===== config.mk =====
export PLATFORM = ihp-sg13g2
export DESIGN_NAME = combo_lock_ctrl
export DESIGN_NICKNAME = d
export VERILOG_FILES = /design/src/rtl/combo_lock_ctrl_pkg.sv /design/src/rtl/btn_debounce.sv /design/src/rtl/combo_lock_ctrl.sv
export SDC_FILE = /design/constraint.sdc
export NUM_CORES = 1
export LEC_CHECK = 0
export ABC_AREA = 0
export BUFFER_PORTS_ARGS = -buffer_cell sg13g2_buf_2
export CAP_MARGIN = 20
export CORE_UTILIZATION = 53
export CTS_BUF_LIST = sg13g2_buf_4 sg13g2_buf_8
export DETAILED_ROUTE_END_ITERATION = 8
export PLACE_DENSITY = 0.82
export SYNTH_ARGS = -nofsm -noshare
export SYNTH_HDL_FRONTEND = slang
export SYNTH_SLANG_ARGS = --single-unit

===== constraint.sdc =====
create_clock -name clk -period 1.3 [get_ports clk]
set_input_delay 0.26 -clock clk [delete_from_list [all_inputs] [get_ports clk]]
set_output_delay 0.26 -clock clk [all_outputs]
set_load 0.05 [all_outputs]

===== src/rtl/combo_lock_ctrl_pkg.sv =====
// Shared types and constants for the combination-lock controller.
package combo_lock_pkg;

   typedef enum logic [1:0] {LOCKED, OPEN, FAIL, LOCKOUT} lock_state_e;

   // LED words are ordered {led_1, led_3, led_5, led_7, led_9}
   localparam logic [4:0] LED_ALL  = 5'b11111;
   localparam logic [4:0] LED_FAIL = 5'b10101;
   localparam logic [4:0] LED_OFF  = 5'b00000;

   // Bits needed to hold the largest of three cycle counts (at least 1).
   function automatic int timer_width(input int unsigned a, input int unsigned b,
                                      input int unsigned c);
      longint unsigned m;
      int w;
      m = 64'(a);
      if (64'(b) > m) m = 64'(b);
      if (64'(c) > m) m = 64'(c);
      w = 1;
      while ((64'd1 << w) < m) w++;
      return w;
   endfunction

endpackage


===== src/rtl/btn_debounce.sv =====
// Two-flop synchronizer, stability counter and rising-edge press pulse for one raw input.
module btn_debounce
   import combo_lock_pkg::*;
#(
   parameter int unsigned DEBOUNCE_CYCLES = 500000
) (
   input  logic clk,
   input  logic rst_n,
   input  logic din,
   output logic press
);

   localparam int CW = timer_width(DEBOUNCE_CYCLES, 1, 1);
   localparam logic [CW-1:0] CNT_LAST = CW'(DEBOUNCE_CYCLES - 1);

   logic [1:0]    sync;
   logic [CW-1:0] cnt;
   logic          level;

   // cnt tracks consecutive cycles where the synchronized input disagrees with level
   always_ff @(posedge clk or negedge rst_n) begin
      if (!rst_n) begin
         sync  <= '0;
         cnt   <= '0;
         level <= 1'b0;
         press <= 1'b0;
      end else begin
         sync  <= {sync[0], din};
         press <= 1'b0;
         if (sync[1] == level) begin
            cnt <= '0;
         end else if (cnt == CNT_LAST) begin
            cnt   <= '0;
            level <= sync[1];
            press <= sync[1];
         end else begin
            cnt <= cnt + 1'b1;
         end
      end
   end

endmodule


===== src/rtl/combo_lock_ctrl.sv =====
// Combination-lock sequencer: OPEN / FAIL / LOCKOUT phases on a shared down-counter.
// Define CODE_PROGRAM_EN to let a press in OPEN store the switch word as the new code.
module combo_lock_ctrl
   import combo_lock_pkg::*;
#(
   parameter logic [4:0]  CODE            = 5'b11111,
   parameter int unsigned DEBOUNCE_CYCLES = 500000,
   parameter int unsigned OPEN_CYCLES     = 50000000,
   parameter int unsigned FAIL_CYCLES     = 25000000,
   parameter int unsigned LOCKOUT_CYCLES  = 250000000,
   parameter int unsigned MAX_TRIES       = 3
) (
   input  logic       clk,
   input  logic       rst_n,
   input  logic       sw_1,
   input  logic       sw_3,
   input  logic       sw_5,
   input  logic       sw_7,
   input  logic       sw_9,
   input  logic       btn,
   output logic       led_1,
   output logic       led_3,
   output logic       led_5,
   output logic       led_7,
   output logic       led_9,
   output logic       unlocked,
   output logic       locked_out,
   output logic [2:0] fail_cnt
);

   localparam int TW = timer_width(OPEN_CYCLES, FAIL_CYCLES, LOCKOUT_CYCLES);
   localparam logic [TW-1:0] T_OPEN = TW'(OPEN_CYCLES - 1);
   localparam logic [TW-1:0] T_FAIL = TW'(FAIL_CYCLES - 1);
   localparam logic [TW-1:0] T_LOCK = TW'(LOCKOUT_CYCLES - 1);
   localparam logic [2:0]    MAX3   = 3'(MAX_TRIES);

   lock_state_e   state;
   logic [TW-1:0] timer;
   logic [4:0]    led;
   logic [4:0]    sw_meta, sw_word, code;
   logic [2:0]    fail_inc;
   logic          press;

   assign {led_1, led_3, led_5, led_7, led_9} = led;
   assign fail_inc = fail_cnt + 3'd1;

   always_ff @(posedge clk or negedge rst_n) begin
      if (!rst_n) begin
         sw_meta <= '0;
         sw_word <= '0;
      end else begin
         sw_meta <= {sw_1, sw_3, sw_5, sw_7, sw_9};
         sw_word <= sw_meta;
      end
   end

   btn_debounce #(.DEBOUNCE_CYCLES(DEBOUNCE_CYCLES)) u_btn (
      .clk   (clk),
      .rst_n (rst_n),
      .din   (btn),
      .press (press)
   );

`ifdef CODE_PROGRAM_EN
   always_ff @(posedge clk or negedge rst_n) begin
      if (!rst_n)
         code <= CODE;
      else if (state == OPEN && press)
         code <= sw_word;
   end
`else
   assign code = CODE;
`endif

   // Outputs are assigned alongside the state so they decode the state being entered.
   always_ff @(posedge clk or negedge rst_n) begin
      if (!rst_n) begin
         state      <= LOCKED;
         timer      <= '0;
         fail_cnt   <= '0;
         led        <= LED_OFF;
         unlocked   <= 1'b0;
         locked_out <= 1'b0;
      end else begin
         case (state)
            LOCKED: begin
               if (press) begin
                  if (sw_word == code) begin
                     state    <= OPEN;
                     fail_cnt <= '0;
                     timer    <= T_OPEN;
                     led      <= LED_ALL;
                     unlocked <= 1'b1;
                  end else if (fail_inc < MAX3) begin
                     state    <= FAIL;
                     fail_cnt <= fail_inc;
                     timer    <= T_FAIL;
                     led      <= LED_FAIL;
                  end else begin
                     state      <= LOCKOUT;
                     fail_cnt   <= MAX3;
                     timer      <= T_LOCK;
                     led        <= LED_OFF;
                     locked_out <= 1'b1;
                  end
               end
            end
            OPEN: begin
               if (press || timer == '0) begin
                  state    <= LOCKED;
                  timer    <= '0;
                  led      <= LED_OFF;
                  unlocked <= 1'b0;
               end else begin
                  timer <= timer - 1'b1;
               end
            end
            FAIL: begin
               if (timer == '0) begin
                  state <= LOCKED;
                  led   <= LED_OFF;
               end else begin
                  timer <= timer - 1'b1;
               end
            end
            LOCKOUT: begin
               if (timer == '0) begin
                  state      <= LOCKED;
                  fail_cnt   <= '0;
                  locked_out <= 1'b0;
               end else begin
                  timer <= timer - 1'b1;
               end
            end
            default: begin
               state      <= LOCKED;
               timer      <= '0;
               led        <= LED_OFF;
               unlocked   <= 1'b0;
               locked_out <= 1'b0;
            end
         endcase
      end
   end

endmodule

# After elaboration in Yosys (flattened, before gate mapping)
# Index checks and enable logic that the tools add are counted.
[word_totals]
elab_cells = 82
output_inout_bits = 10
ff_bits = 73
[classes]
reduce_logical = 14
eq_ne = 15
magnitude_cmp = 1
bitwise = 1
n_mux = 36
add_sub_neg = 3
[ops]
columns = ["operator", "count"]
rows = [
  ["$mux 28", 5],
  ["$pmux 28 s3", 1],
  ["$mux 19", 2],
  ["$logic_not 28->1", 1],
  ["$sub 28x1->28 const B", 1],
  ["$mux 5", 5],
  ["$add 19x1->19 const B", 1],
  ["$eq 19x19->1 const B", 1],
  ["$pmux 5 s3", 1],
  ["$ne 2x2->1 const B", 7],
  ["$mux 3", 4],
  ["$mux 1", 10],
  ["$mux 2", 4],
  ["$reduce_and 4->1", 2],
  ["$pmux 2 s3", 1],
  ["$pmux 3 s2", 1],
  ["$reduce_and 3->1", 2],
  ["$eq 5x5->1 const B", 1],
  ["$reduce_and 5->1", 1],
  ["$eq 2x2->1 const B", 2],
  ["$ne 2x1->1 const B", 2],
  ["$pmux 1 s2", 2],
  ["$reduce_and 2->1", 2],
  ["$reduce_bool 2->1", 2],
  ["other kinds (9)", 9],
]

# Longest topological paths before layout
# Gate-level depths: netlist of run 1.
[logic_depth]
word_depth = 6
depth_mapped = 9
ltp_nobuf = 6

# Hierarchy
# Synthesis of run 1 repeated with hierarchy kept, for this count alone.
[unflattened]
cells_unflattened = 414
area_unflattened_um2 = 6747.3
[by_module_without_submodules]
columns = ["mod", "cells_each", "area_each_um2", "instances"]
rows = [
  ["combo_lock_ctrl", 307, 4740.5, 1],
  ["btn_debounce", 107, 2006.7, 1],
]

# Least setup slack after synthesis of run 1
# OpenSTA, ideal clock, no wires.
[synth_path]
path_kind = "flip-flop to flip-flop"
from = "reg timer[0]"
to = "reg timer[20]"
stages_incl_launch_ff = 10
required_ns = 1.172
arrival_ns = 1.318
period_less_slack_ns = 1.446
setup_slack_ns = -0.146
path_cell_list = "dfrbpq_1 -> nor4_2 -> and4_1 -> buf_4 -> nand4_1 -> nand2b_1 -> buf_8 -> buf_8 -> a21oi_1 -> o21ai_1"
[synth_via]
elab_chain_cells = 4
word_cells_on_any_way = 8
[synth_lines]
columns = ["item", "line", "text"]
rows = [
  ["start: declaration", "combo_lock_ctrl.sv:38", "logic [TW-1:0] timer;"],
  ["start signal: assignment", "combo_lock_ctrl.sv:115", "timer <= timer - 1'b1;"],
  ["start signal: assignment", "combo_lock_ctrl.sv:123", "timer <= timer - 1'b1;"],
  ["start signal: assignment", "combo_lock_ctrl.sv:132", "timer <= timer - 1'b1;"],
  ["parallel branches: the longest is 4 deep, another holds $sub 28x1->28", "n/a", ""],
]
# Several ways; the timed one is not identified. The select of a mux whose other input is x is not followed.
# A chain may end at the register's enable or synchronous reset.

# Worst setup path after layout of run 1
[layout_path]
from = "reg timer[1]"
to = "reg timer[26]"
# Same word-level chain as after synthesis.

==> parameters.txt, run 1 <==
Parameter                              Value

Pwr
  Cell leakage power    0.286 uW
  Portion of total power attributed to the clock network    34.5%
  Pwr Total    4540 uW
  Switching power of the nets    674 uW
  Sw frac    14.8%
  Power per cell area    567 nW/um2
  Power share of the combinational group    1.8%
  Register share of total power    63.7%
  Worst IR Drop VDD    7150 uV
  Total internal power    3870 uW

Clock tree
  Number of levels the H-tree was split into    4
  Clock Sink Count    69
  Clock insertion delay at the later pin of the skew report    0.33 ns
  TritonCTS clock tree    built
  Number of CTS-inserted buffers    17
  Bufs on Longest Clock Path    2
  Reg clk slew, reported paths    0.03 ns
  CTS Root Cell    buf_4

Floorplan
  Die Footprint    20800 um2
  Effective utilization at floorplan    54.8%
  Placement row count    28
  Num ports    18
  Horizontal die dimension    144 um
  Height of the die    144 um
  Core footprint    11500 um2
  Tap Cells    0

Global routing
  First-pass GRT wire length    19600 um
  Number of antenna violations at the first check in global routing    0
  Via count of the first global-routing pass    3155
  Total global routing overflow    0
  Maximum number of pins on one net before global-route repair    17
  Overall fraction of global-route tracks in use    8.13%

Yosys
  Mux contribution to synthesized area    0.861%
  Synthesized instance count    382
  XOR/XNOR share of the synthesized area    4.36%
  Leading register cell type out of synthesis    dfrbpq_1
  Syn. warnings    1
  Cell variety after synth    30
  Seq/Total Area, Yosys    53.5%
  Simple logic cell fraction of the synthesized area    20.5%
  Syn avg cell area    16.6 um2
  Number of storage elements in the synthesis netlist    69
  Synthesized Nets    390
  Combinational family with the most area after synthesis    simple AND/OR/NAND/NOR gates
  Synthesized-area fraction occupied by ao, oa, aoi and oai cells    15.4%
  Cell Area, Synth    6320 um2

Timing
  FMAX    713 MHz
  Total of endpoints with negative setup slack in the final report    32
  Setup repair after global routing missed its margin    yes
  Number of max-fanout violations in the final report    1
  Final worst path period share    108%
  Post-layout worst setup margin    -0.102 ns
  Number of hold violations in the final report    0
  Count of pins over their slew limit    0
  Min cycle time layout    1.40 ns
  Fin Clk Skew    0.00622 ns
  Hold WS    0.178 ns
  Relative max-transition margin    83.8%
  Transition at the pin with the smallest max-transition slack    0.407 ns

Layout
  Nets    520
  Diodes inserted    0
  Fraction of layout cells with a size suffix above 1    18.0%
  Synthesis-to-finish area growth    26.8%
  Area of all placed cells without fillers    8020 um2
  Core utilization of the finished layout    69.5%

Routing
  Length of routed Metal4 wiring    946 um
  Remaining antenna violation count after routing    0
  Routed wire length    12500 um
  Wire length on Metal3    4710 um
  Routed length on Metal2    6840 um
  Initial detailed-routing violation count    208
  Post-detailed-route wirelength per cell    24.0 um
  Total via count in the routed design    3344
  Post-detailed-route via-to-cell ratio    6.42
  Number of search-and-repair iterations in the first detailed-routing pass    4
  Post-route DRC    0

Placement
  Final GP Congestion    0.493
  Placement Cell Area    7120 um2
  Number of buffers added on ports    16
  Detail Placement HPWL    8460 um
  DP Worst Slack    -0.129 ns

Critical path
  Kind of end point of the critical path    register
  Critical path launch point type    register
  Most common cell on crit path    buf_2
  Number of cells on the worst reg-to-reg path    8
  Worst setup slack for register-to-register paths    -0.10 ns
  Worst r2r src    timer[1]
  Required arrival time at the worst endpoint    1.52 ns
  Maximum fanout along the worst path    4
  Max incr delay on CP    0.24 ns
  Worst Path Arrival    1.62 ns
  Critical-path cell list    nor4_2 -> and4_2 -> nand3_1 -> buf_2 -> a21oi_2 -> buf_2 -> o21ai_1 -> a21o_1
  Critical path type    reg2reg
  Critical R2R Capture    timer[26]
  Standard cell with the maximum stage delay on the critical path    and4_2

Run
  Reported max-cap violation count    0

Worst hold path
  Min-Delay Path Class    in2async

Outcome
  Run status    complete, but fails checks
  Failing checks    max-fanout violations, negative setup slack
## cells in the final DEF, fill, tap and decap left out, types with 4 or more instances in the layout
master and n:
buf_8 26, nor2b_1 6, a21oi_1 17, xnor2_1 9, dfrbpq_2 4, o21ai_1 44, nand2_1 24, and2_1 6
buf_1 76, a21oi_2 9, nor2_1 42, dfrbpq_1 65, nor4_1 7, nand4_1 8, dlygate4sd3_1 6, nand2b_1 6
buf_2 31, buf_4 6, nor3_2 5, a21o_1 11, nand3_1 15, nor4_2 4, inv_1 37, nor3_1 9
xor2_1 10, a22oi_1 16
## logic make-up (layout without fill, tap and decap cells)
logic type	after synthesis	count (layout)
AOI/OAI and AO/OA	99	99
xor gates and xnor gates	19	19
buffers and inverters	44	183
DFF	69	69
muxes	3	3
other	1	1
and+or+nand+nor	147	147
## layer usage
layer	vias to the layer above	part of all wire, %	GRT usage (%)
Metal1	1657	-	-
Metal5	-	0.064	0
Metal4	2	7.6	0.657
Metal3	177	38	11.5
Metal2	1508	55	21.8
## cells in the mapped netlist (2+ instances only)
cell type / n / share of area [%]
dfrbpq_1: 69 / 53
o21ai_1: 44 / 6.3
nor2_1: 43 / 4.9
a21oi_1: 26 / 3.7
inv_1: 26 / 2.2
nand2_1: 24 / 2.8
a22oi_1: 16 / 2.7
nand3_1: 15 / 2.2
nor3_1: 14 / 2.0
a21o_1: 12 / 2.4
buf_1: 11 / 1.3
nor4_1: 10 / 1.7
xor2_1: 10 / 2.3
xnor2_1: 9 / 2.1
nand4_1: 8 / 1.4
nand2b_1: 7 / 1.0
nor2b_1: 7 / 1.0
and2_1: 6 / 0.86
and4_1: 5 / 1.1
buf_4: 3 / 0.69
mux2_1: 3 / 0.86
or2_1: 3 / 0.43
buf_2: 2 / 0.29
buf_8: 2 / 0.75
nand3b_1: 2 / 0.40
## worst max-delay path, delay by kind of cell (launching register included)
family | cells | cell delay (ns)
buffers and inverters | 2 | 0.24
AOI/OAI and AO/OA | 3 | 0.31
DFF | 1 | 0.19
and+or+nand+nor | 3 | 0.55
## repair_timing
action | CTS | global route
endpoints found under the setup margin | 34 | 48
resized for setup | 22 | 23
hold endpoints to repair | 6 | 0
pin swaps | 16 | 8
setup buffers | 11 | 5
hold buffers | 6 | 0
## how the worst max path moves through the flow
stage,from,endpoint,slack [ns],depth (start not counted)
final,timer[1],timer[26],-0.10,8
after global routing,timer[1],timer[26],-0.18,8
after CTS,timer[1],timer[26],-0.05,8
after detailed placement,timer[3],timer[22],-0.13,7
after global placement,timer[3],timer[22],-0.07,7
after floorplan,timer[1],timer[20],-0.09,9
## registers in the layout, indices dropped and copies added, names as in the netlist, 2 cells and up
name / flops
led: 2
sw_meta: 5
u_btn.cnt: 19
sw_word: 5
fail_cnt: 2
timer: 28
u_btn.sync: 2
state: 2
## cell type report
type                       count  area [um2]
timing repair buffer         129        1280
clock buffer                  17         392
multi-input combinational    268        2740
sequential                    69        3390
clock inverter                11        59.9
inverter                      26         142
fill                         501        3520
tie                            1        7.26
## power groups by stage
stage	logic, uW	registers, uW	clock network [uW]
after global routing	88.8	2890	1670
after CTS	78.6	2890	1580
after floorplan	18.2	2920	0
after detailed placement	67.6	2920	0
after global placement	64.3	2920	0
final	81.3	2890	1570
## through the flow
| stage | cells | TNS, ns |
|---|---|---|
| after floorplan | 382 | -1.74 |
| after global placement | 474 | -1.20 |
| after detailed placement | 474 | -2.29 |
| after CTS | 517 | -0.581 |
| after global routing | 521 | -4.64 |
| final | 521 | -1.67 |
Power figures use the tool's default switching activity.
==> inputs of run 2 (changes only) <==
CORE_ASPECT_RATIO = 1.1   (was not set)
==> run 2 against run 1 <==
Compared with the run above:
- the run still ends with max-fanout violations, negative setup slack unresolved
- non-clock buffer count decreased by 2
- first-iteration DRC count increased by 22%
- core utilization increased by 1.2 points
- register-to-register slack got worse by 0.05 ns
- hold slack improved by 0.012 ns
- critical endpoint is now timer[22]
- largest cell class unchanged
==> parameters.txt, run 2 (same netlist as run 1, synthesis figures left out) <==
Parameter                              Value

Layout
  Fraction of layout cells with a size suffix above 1    17.0%
  Largest registers in the final layout    timer (28), u_btn.cnt (19)
  Nets    518
  Most frequent cells in the layout    79 x buf_1, 65 x dfrbpq_1, 44 x o21ai_1
  Area of the multi-input gates    2730 um2
  Diodes inserted    0
  Register with the highest flop count    timer
  Leading cell type in the layout, fill and taps excluded    buf_1
  Max FFs per register    28
  Storage element area    3390 um2
  Fill count    481
  Synthesis-to-finish area growth    27.1%

Global routing
  Via count of the first global-routing pass    3338
  Maximum number of pins on one net before global-route repair    17
  GRT busiest layer    Metal2
  Metal2 layer usage reported by global route    25.8%
  Metal3 track utilization from global routing    11.5%
  Metal4 layer usage reported by global route    0.619%
  Number of antenna violations at the first check in global routing    0
  First-pass GRT wire length    21000 um
  Total global routing overflow    0
  Overall fraction of global-route tracks in use    8.96%

Timing
  Count of pins over their slew limit    0
  Post-layout worst setup margin    -0.153 ns
  Number of hold violations in the final report    0
  Min cycle time layout    1.45 ns
  FMAX    688 MHz
  Setup repair after global routing missed its margin    yes
  Final worst path period share    112%
  Number of max-fanout violations in the final report    1
  Final sum of negative setup slack    -2.73 ns
  Total of endpoints with negative setup slack in the final report    31
  Transition at the pin with the smallest max-transition slack    0.314 ns
  Relative max-transition margin    87.5%
  Fin Clk Skew    0.00601 ns

Pwr
  Power per cell area    569 nW/um2
  Total internal power    3880 uW
  Portion of total power attributed to the clock network    34.9%
  Pwr Total    4570 uW
  Power share of the combinational group    1.8%
  Worst IR Drop VDD    5430 uV
  Register share of total power    63.3%
  Switching power of the nets    695 uW
  Sw frac    15.2%
  Cell leakage power    0.274 uW

Clock tree
  Reg clk slew, reported paths    0.04 ns
  Clock insertion delay at the later pin of the skew report    0.33 ns
  Number of CTS-inserted buffers    17
  Number of levels the H-tree was split into    4
  TritonCTS clock tree    built
  CTS Root Cell    buf_4
  Clock Sink Count    69
  Bufs on Longest Clock Path    2

Run
  Reported max-cap violation count    0

Routing
  Post-detailed-route via-to-cell ratio    6.54
  Total via count in the routed design    3423
  Length of routed Metal4 wiring    1070 um
  Initial detailed-routing violation count    254
  Number of search-and-repair iterations in the first detailed-routing pass    4
  Post-detailed-route wirelength per cell    25.2 um
  Remaining antenna violation count after routing    0
  Routed length on Metal2    7260 um
  Wire length on Metal3    4840 um
  Post-route DRC    0
  Routed wire length    13200 um

Outcome
  Failing checks    max-fanout violations, negative setup slack
  Run status    complete, but fails checks

Critical path
  Worst Path Arrival    1.65 ns
  Maximum fanout along the worst path    8
  Critical path launch point type    register
  Required arrival time at the worst endpoint    1.49 ns
  Kind of end point of the critical path    register
  Critical path type    reg2reg

Floorplan
  Height of the die    150 um
  Num ports    18
  Die Footprint    20800 um2
  Effective utilization at floorplan    55.6%
  Placement row count    29
  Tap Cells    0
  Horizontal die dimension    139 um
  Core footprint    11400 um2

Placement
  Final GP Congestion    0.480
  Number of buffers added on ports    16
  Detail Placement HPWL    8660 um

Worst hold path
  Min-Delay Path Class    in2async
run 2: cell types whose count changed in the layout (fill, tap and decap cells not counted), moves of 2 or more:
cell,previous run,this run
nor3_1,9,12
buf_4,6,4
buf_1,76,79
buf_2,31,25
nor3_2,5,2
buf_8,26,29
inv_1,37,41
run 2: power by group through the flow:
stage                     Clock (uW)  Sequential, uW  Combinational, uW
after CTS                       1610            2890               76.1
after floorplan                    0            2920               18.2
after global placement             0            2920               66.0
final                           1600            2890               83.0
after detailed placement           0            2920               69.8
after global routing            1720            2890               91.5
run 2: metal layers:
layer	share of wire (%)	vias to the layer above
Metal1	-	1666
Metal2	55	1575
Metal3	37	179
Metal4	8.1	3
Metal5	0.25	-
run 2: path summary, 6_finish.rpt:
check                                start      endpoint  slack [ns]  cells after the start
min in group clk                sw_meta[2]    sw_word[2]        0.19                      0
worst min register to register  sw_meta[2]    sw_word[2]        0.19                      0
worst min-delay path                 rst_n  u_btn.cnt[1]        0.19                      1
worst max register to register    timer[1]     timer[22]       -0.15                      8
max in group asynchronous            rst_n    sw_word[1]        0.68                      3
worst max-delay path              timer[1]     timer[22]       -0.15                      8
run 2: area by class of cell:
type	instances	share of cell area, %
Timing Repair Buffer	127	16.1
Sequential cell	69	42.1
Clock buffer	17	4.88
Inverter	26	1.76
Clock inverter	15	1.02
Tie cell	1	0.0903
Multi-Input combinational cell	268	34.0
run 2: per-stage QoR:
| stage | worst slack, ns | cells | hold WS (ns) | area [um2] | utilization (%) |
|---|---|---|---|---|---|
| after CTS | -0.0678 | 515 | 0.000384 | 7890 | 69.4 |
| after global placement | -0.0699 | 472 | 0.184 | 7070 | 62.2 |
| after floorplan | -0.0892 | 382 | 0.184 | 6380 | - |
| after global routing | -0.284 | 523 | 0.179 | 8040 | 70.7 |
| final | -0.153 | 523 | 0.191 | 8040 | 70.7 |
| after detailed placement | -0.150 | 472 | 0.184 | 7070 | 62.2 |
run 2: critical path, cell delays in order (launching register included):
cell and delay (ns):
dfrbpq_2 0.19, nor4_2 0.17, and4_2 0.26, nand4_1 0.18
buf_1 0.11, nor2b_2 0.11, buf_4 0.12, o21ai_1 0.06
a22oi_1 0.11
run 2: repair_timing:
action	4_1_cts	5_1_grt
resized for setup	34	15
endpoints found under the setup margin	39	45
hold buffers	3	3
hold endpoints to repair	3	3
setup buffers	9	5
pin swaps	25	17
cloned	0	0
==> inputs of run 3 (changes only) <==
CELL_PAD_IN_SITES_DETAIL_PLACEMENT = 1   (was not set)
CELL_PAD_IN_SITES_GLOBAL_PLACEMENT = 1   (was not set)
CORE_MARGIN = 25   (was not set)
CORE_UTILIZATION = 45   (was 53)
PLACE_DENSITY = 0.85   (was 0.82)
==> run 3 against run 2 <==
Compared with the run above:
- the run still ends with max-fanout violations, negative setup slack unresolved
- clock power about the same
- register-to-register slack worse by 0.02 ns
- combinational power up 9.8%
- final cell count up 2.5%
- critical path depth unchanged
- non-clock buffer count up 17
- wire length up 25%
- clock skew about the same
- largest cell class unchanged
- largest power group unchanged
==> parameters.txt, run 3 (same netlist as run 1, synthesis figures left out) <==
Parameter                              Value

Outcome
  Run status    complete, but fails checks
  Failing checks    max-fanout violations, negative setup slack

Critical path
  Required arrival time at the worst endpoint    1.50 ns
  Critical path launch point type    register
  Critical path type    reg2reg
  Kind of end point of the critical path    register
  Maximum fanout along the worst path    8
  Worst r2r src    timer[13]
  Worst setup slack for register-to-register paths    -0.17 ns
  Critical R2R Capture    timer[15]
  Worst Path Arrival    1.67 ns
  Number of cells on the worst reg-to-reg path    8

Routing
  Wire length on Metal3    5600 um
  Number of search-and-repair iterations in the first detailed-routing pass    4
  Length of routed Metal4 wiring    1230 um
  Routed wire length    16500 um
  Initial detailed-routing violation count    278
  Post-detailed-route via-to-cell ratio    6.66
  Routed length on Metal2    9680 um
  Remaining antenna violation count after routing    0
  Total via count in the routed design    3571
  Post-route DRC    0
  Post-detailed-route wirelength per cell    30.8 um

Pwr
  Worst IR Drop VDD    6520 uV
  Cell leakage power    0.336 uW
  Register share of total power    63.3%
  Portion of total power attributed to the clock network    34.7%
  Power per cell area    563 nW/um2
  Power share of the combinational group    2.0%
  Total internal power    3870 uW
  Sw frac    15.3%
  Switching power of the nets    698 uW

Global routing
  Via count of the first global-routing pass    3417
  Total global routing overflow    0
  Maximum number of pins on one net before global-route repair    17
  Overall fraction of global-route tracks in use    7.74%
  Number of antenna violations at the first check in global routing    0
  First-pass GRT wire length    24700 um

Timing
  Post-layout worst setup margin    -0.168 ns
  Number of max-fanout violations in the final report    1
  Transition at the pin with the smallest max-transition slack    0.246 ns
  Setup repair after global routing missed its margin    yes
  Final worst path period share    113%
  Min cycle time layout    1.47 ns
  Fin Clk Skew    0.00565 ns
  Hold WS    0.192 ns
  Count of pins over their slew limit    0
  FMAX    681 MHz
  Relative max-transition margin    90.2%
  Total of endpoints with negative setup slack in the final report    35
  Number of hold violations in the final report    0

Floorplan
  Placement row count    32
  Effective utilization at floorplan    46.5%
  Height of the die    174 um
  Tap Cells    0
  Core footprint    13600 um2
  Num ports    18
  Horizontal die dimension    163 um
  Die Footprint    28400 um2

Clock tree
  Clock insertion delay at the later pin of the skew report    0.33 ns
  Number of levels the H-tree was split into    4
  Number of CTS-inserted buffers    17
  Reg clk slew, reported paths    0.03 ns
  CTS Root Cell    buf_4
  Bufs on Longest Clock Path    2
  TritonCTS clock tree    built
  Clock Sink Count    69

Run
  Reported max-cap violation count    0

Layout
  Synthesis-to-finish area growth    28.2%
  Core utilization of the finished layout    59.7%
  Fraction of layout cells with a size suffix above 1    19.2%
  Diodes inserted    0
  Most frequent cells in the layout    88 x buf_1, 63 x dfrbpq_1, 44 x o21ai_1
  Leading cell type in the layout, fill and taps excluded    buf_1
  Max FFs per register    28
  Area of the multi-input gates    2750 um2
  Final Instance Count excl. Fillers    536
  Fill count    902
  Largest registers in the final layout    timer (28), u_btn.cnt (19)
  Storage element area    3390 um2
  Nets    535
  Register with the highest flop count    timer

Placement
  Detail Placement HPWL    9970 um
  Final GP Congestion    0.469
  Inst Count DP    477
  Number of buffers added on ports    16

Worst hold path
  Min-Delay Path Class    in2async
run 3: critical path: stages (launching register included):
cell and delay (ns):
dfrbpq_1 0.20, nor4_2 0.20, and4_1 0.22, nand3_1 0.11, buf_1 0.10, a21o_2 0.22, buf_8 0.11, a22oi_1 0.10
nand2_1 0.08
run 3: what timing repair did:
action,4_1_cts,5_1_grt
endpoints found under the hold margin,6,0
cloned,0,0
setup buffers,13,15
setup endpoints to repair,36,50
pin swaps,22,22
hold buffers,6,0
resized for setup,25,29
run 3: cell type report:
cell class,count,area share (%)
clock buffers,17,4.83
clock inverters,11,0.738
inverters,26,1.75
multi-input cells,268,33.9
flip-flops and latches,69,41.8
tie cells,1,0.0895
repair buffers,144,16.8
run 3: power by group through the flow:
stage	Sequential (uW)	Combinational, uW	Clock, uW
floorplan	2920	18.2	0
global placement	2920	64.7	0
detailed placement	2920	67.8	0
CTS	2890	79.5	1590
global route	2890	98.8	1710
finish	2890	91.1	1580
run 3: worst max path at each step:
stage / start / to / slack (ns) / depth (start not counted)
after floorplan: timer[1] / timer[20] / -0.09 / 9
after global placement: timer[3] / timer[26] / -0.12 / 7
after detailed placement: timer[7] / timer[26] / -0.24 / 7
after CTS: timer[1] / timer[12] / -0.13 / 7
after global routing: timer[3] / timer[15] / -0.25 / 8
final: timer[13] / timer[15] / -0.17 / 8
run 3: stage by stage:
| step | setup slack, ns | TNS [ns] | instance area [um2] | power (uW) |
|---|---|---|---|---|
| finish | -0.168 | -3.87 | 8110 | 4570 |
| global route | -0.250 | -6.68 | 8110 | 4700 |
| CTS | -0.131 | -2.82 | 7880 | 4560 |
| detailed placement | -0.242 | -5.37 | 7120 | 2990 |
| global placement | -0.125 | -2.25 | 7120 | 2980 |
| floorplan | -0.0892 | -1.74 | 6380 | 2940 |
run 3: per-layer routing:
| layer | GRT usage [%] | vias up | part of all wire (%) |
|---|---|---|---|
| Metal1 | - | 1689 | - |
| Metal2 | 22.9 | 1712 | 59 |
| Metal3 | 9.39 | 168 | 34 |
| Metal4 | 0.188 | 2 | 7.4 |
| Metal5 | 0 | - | 0.10 |
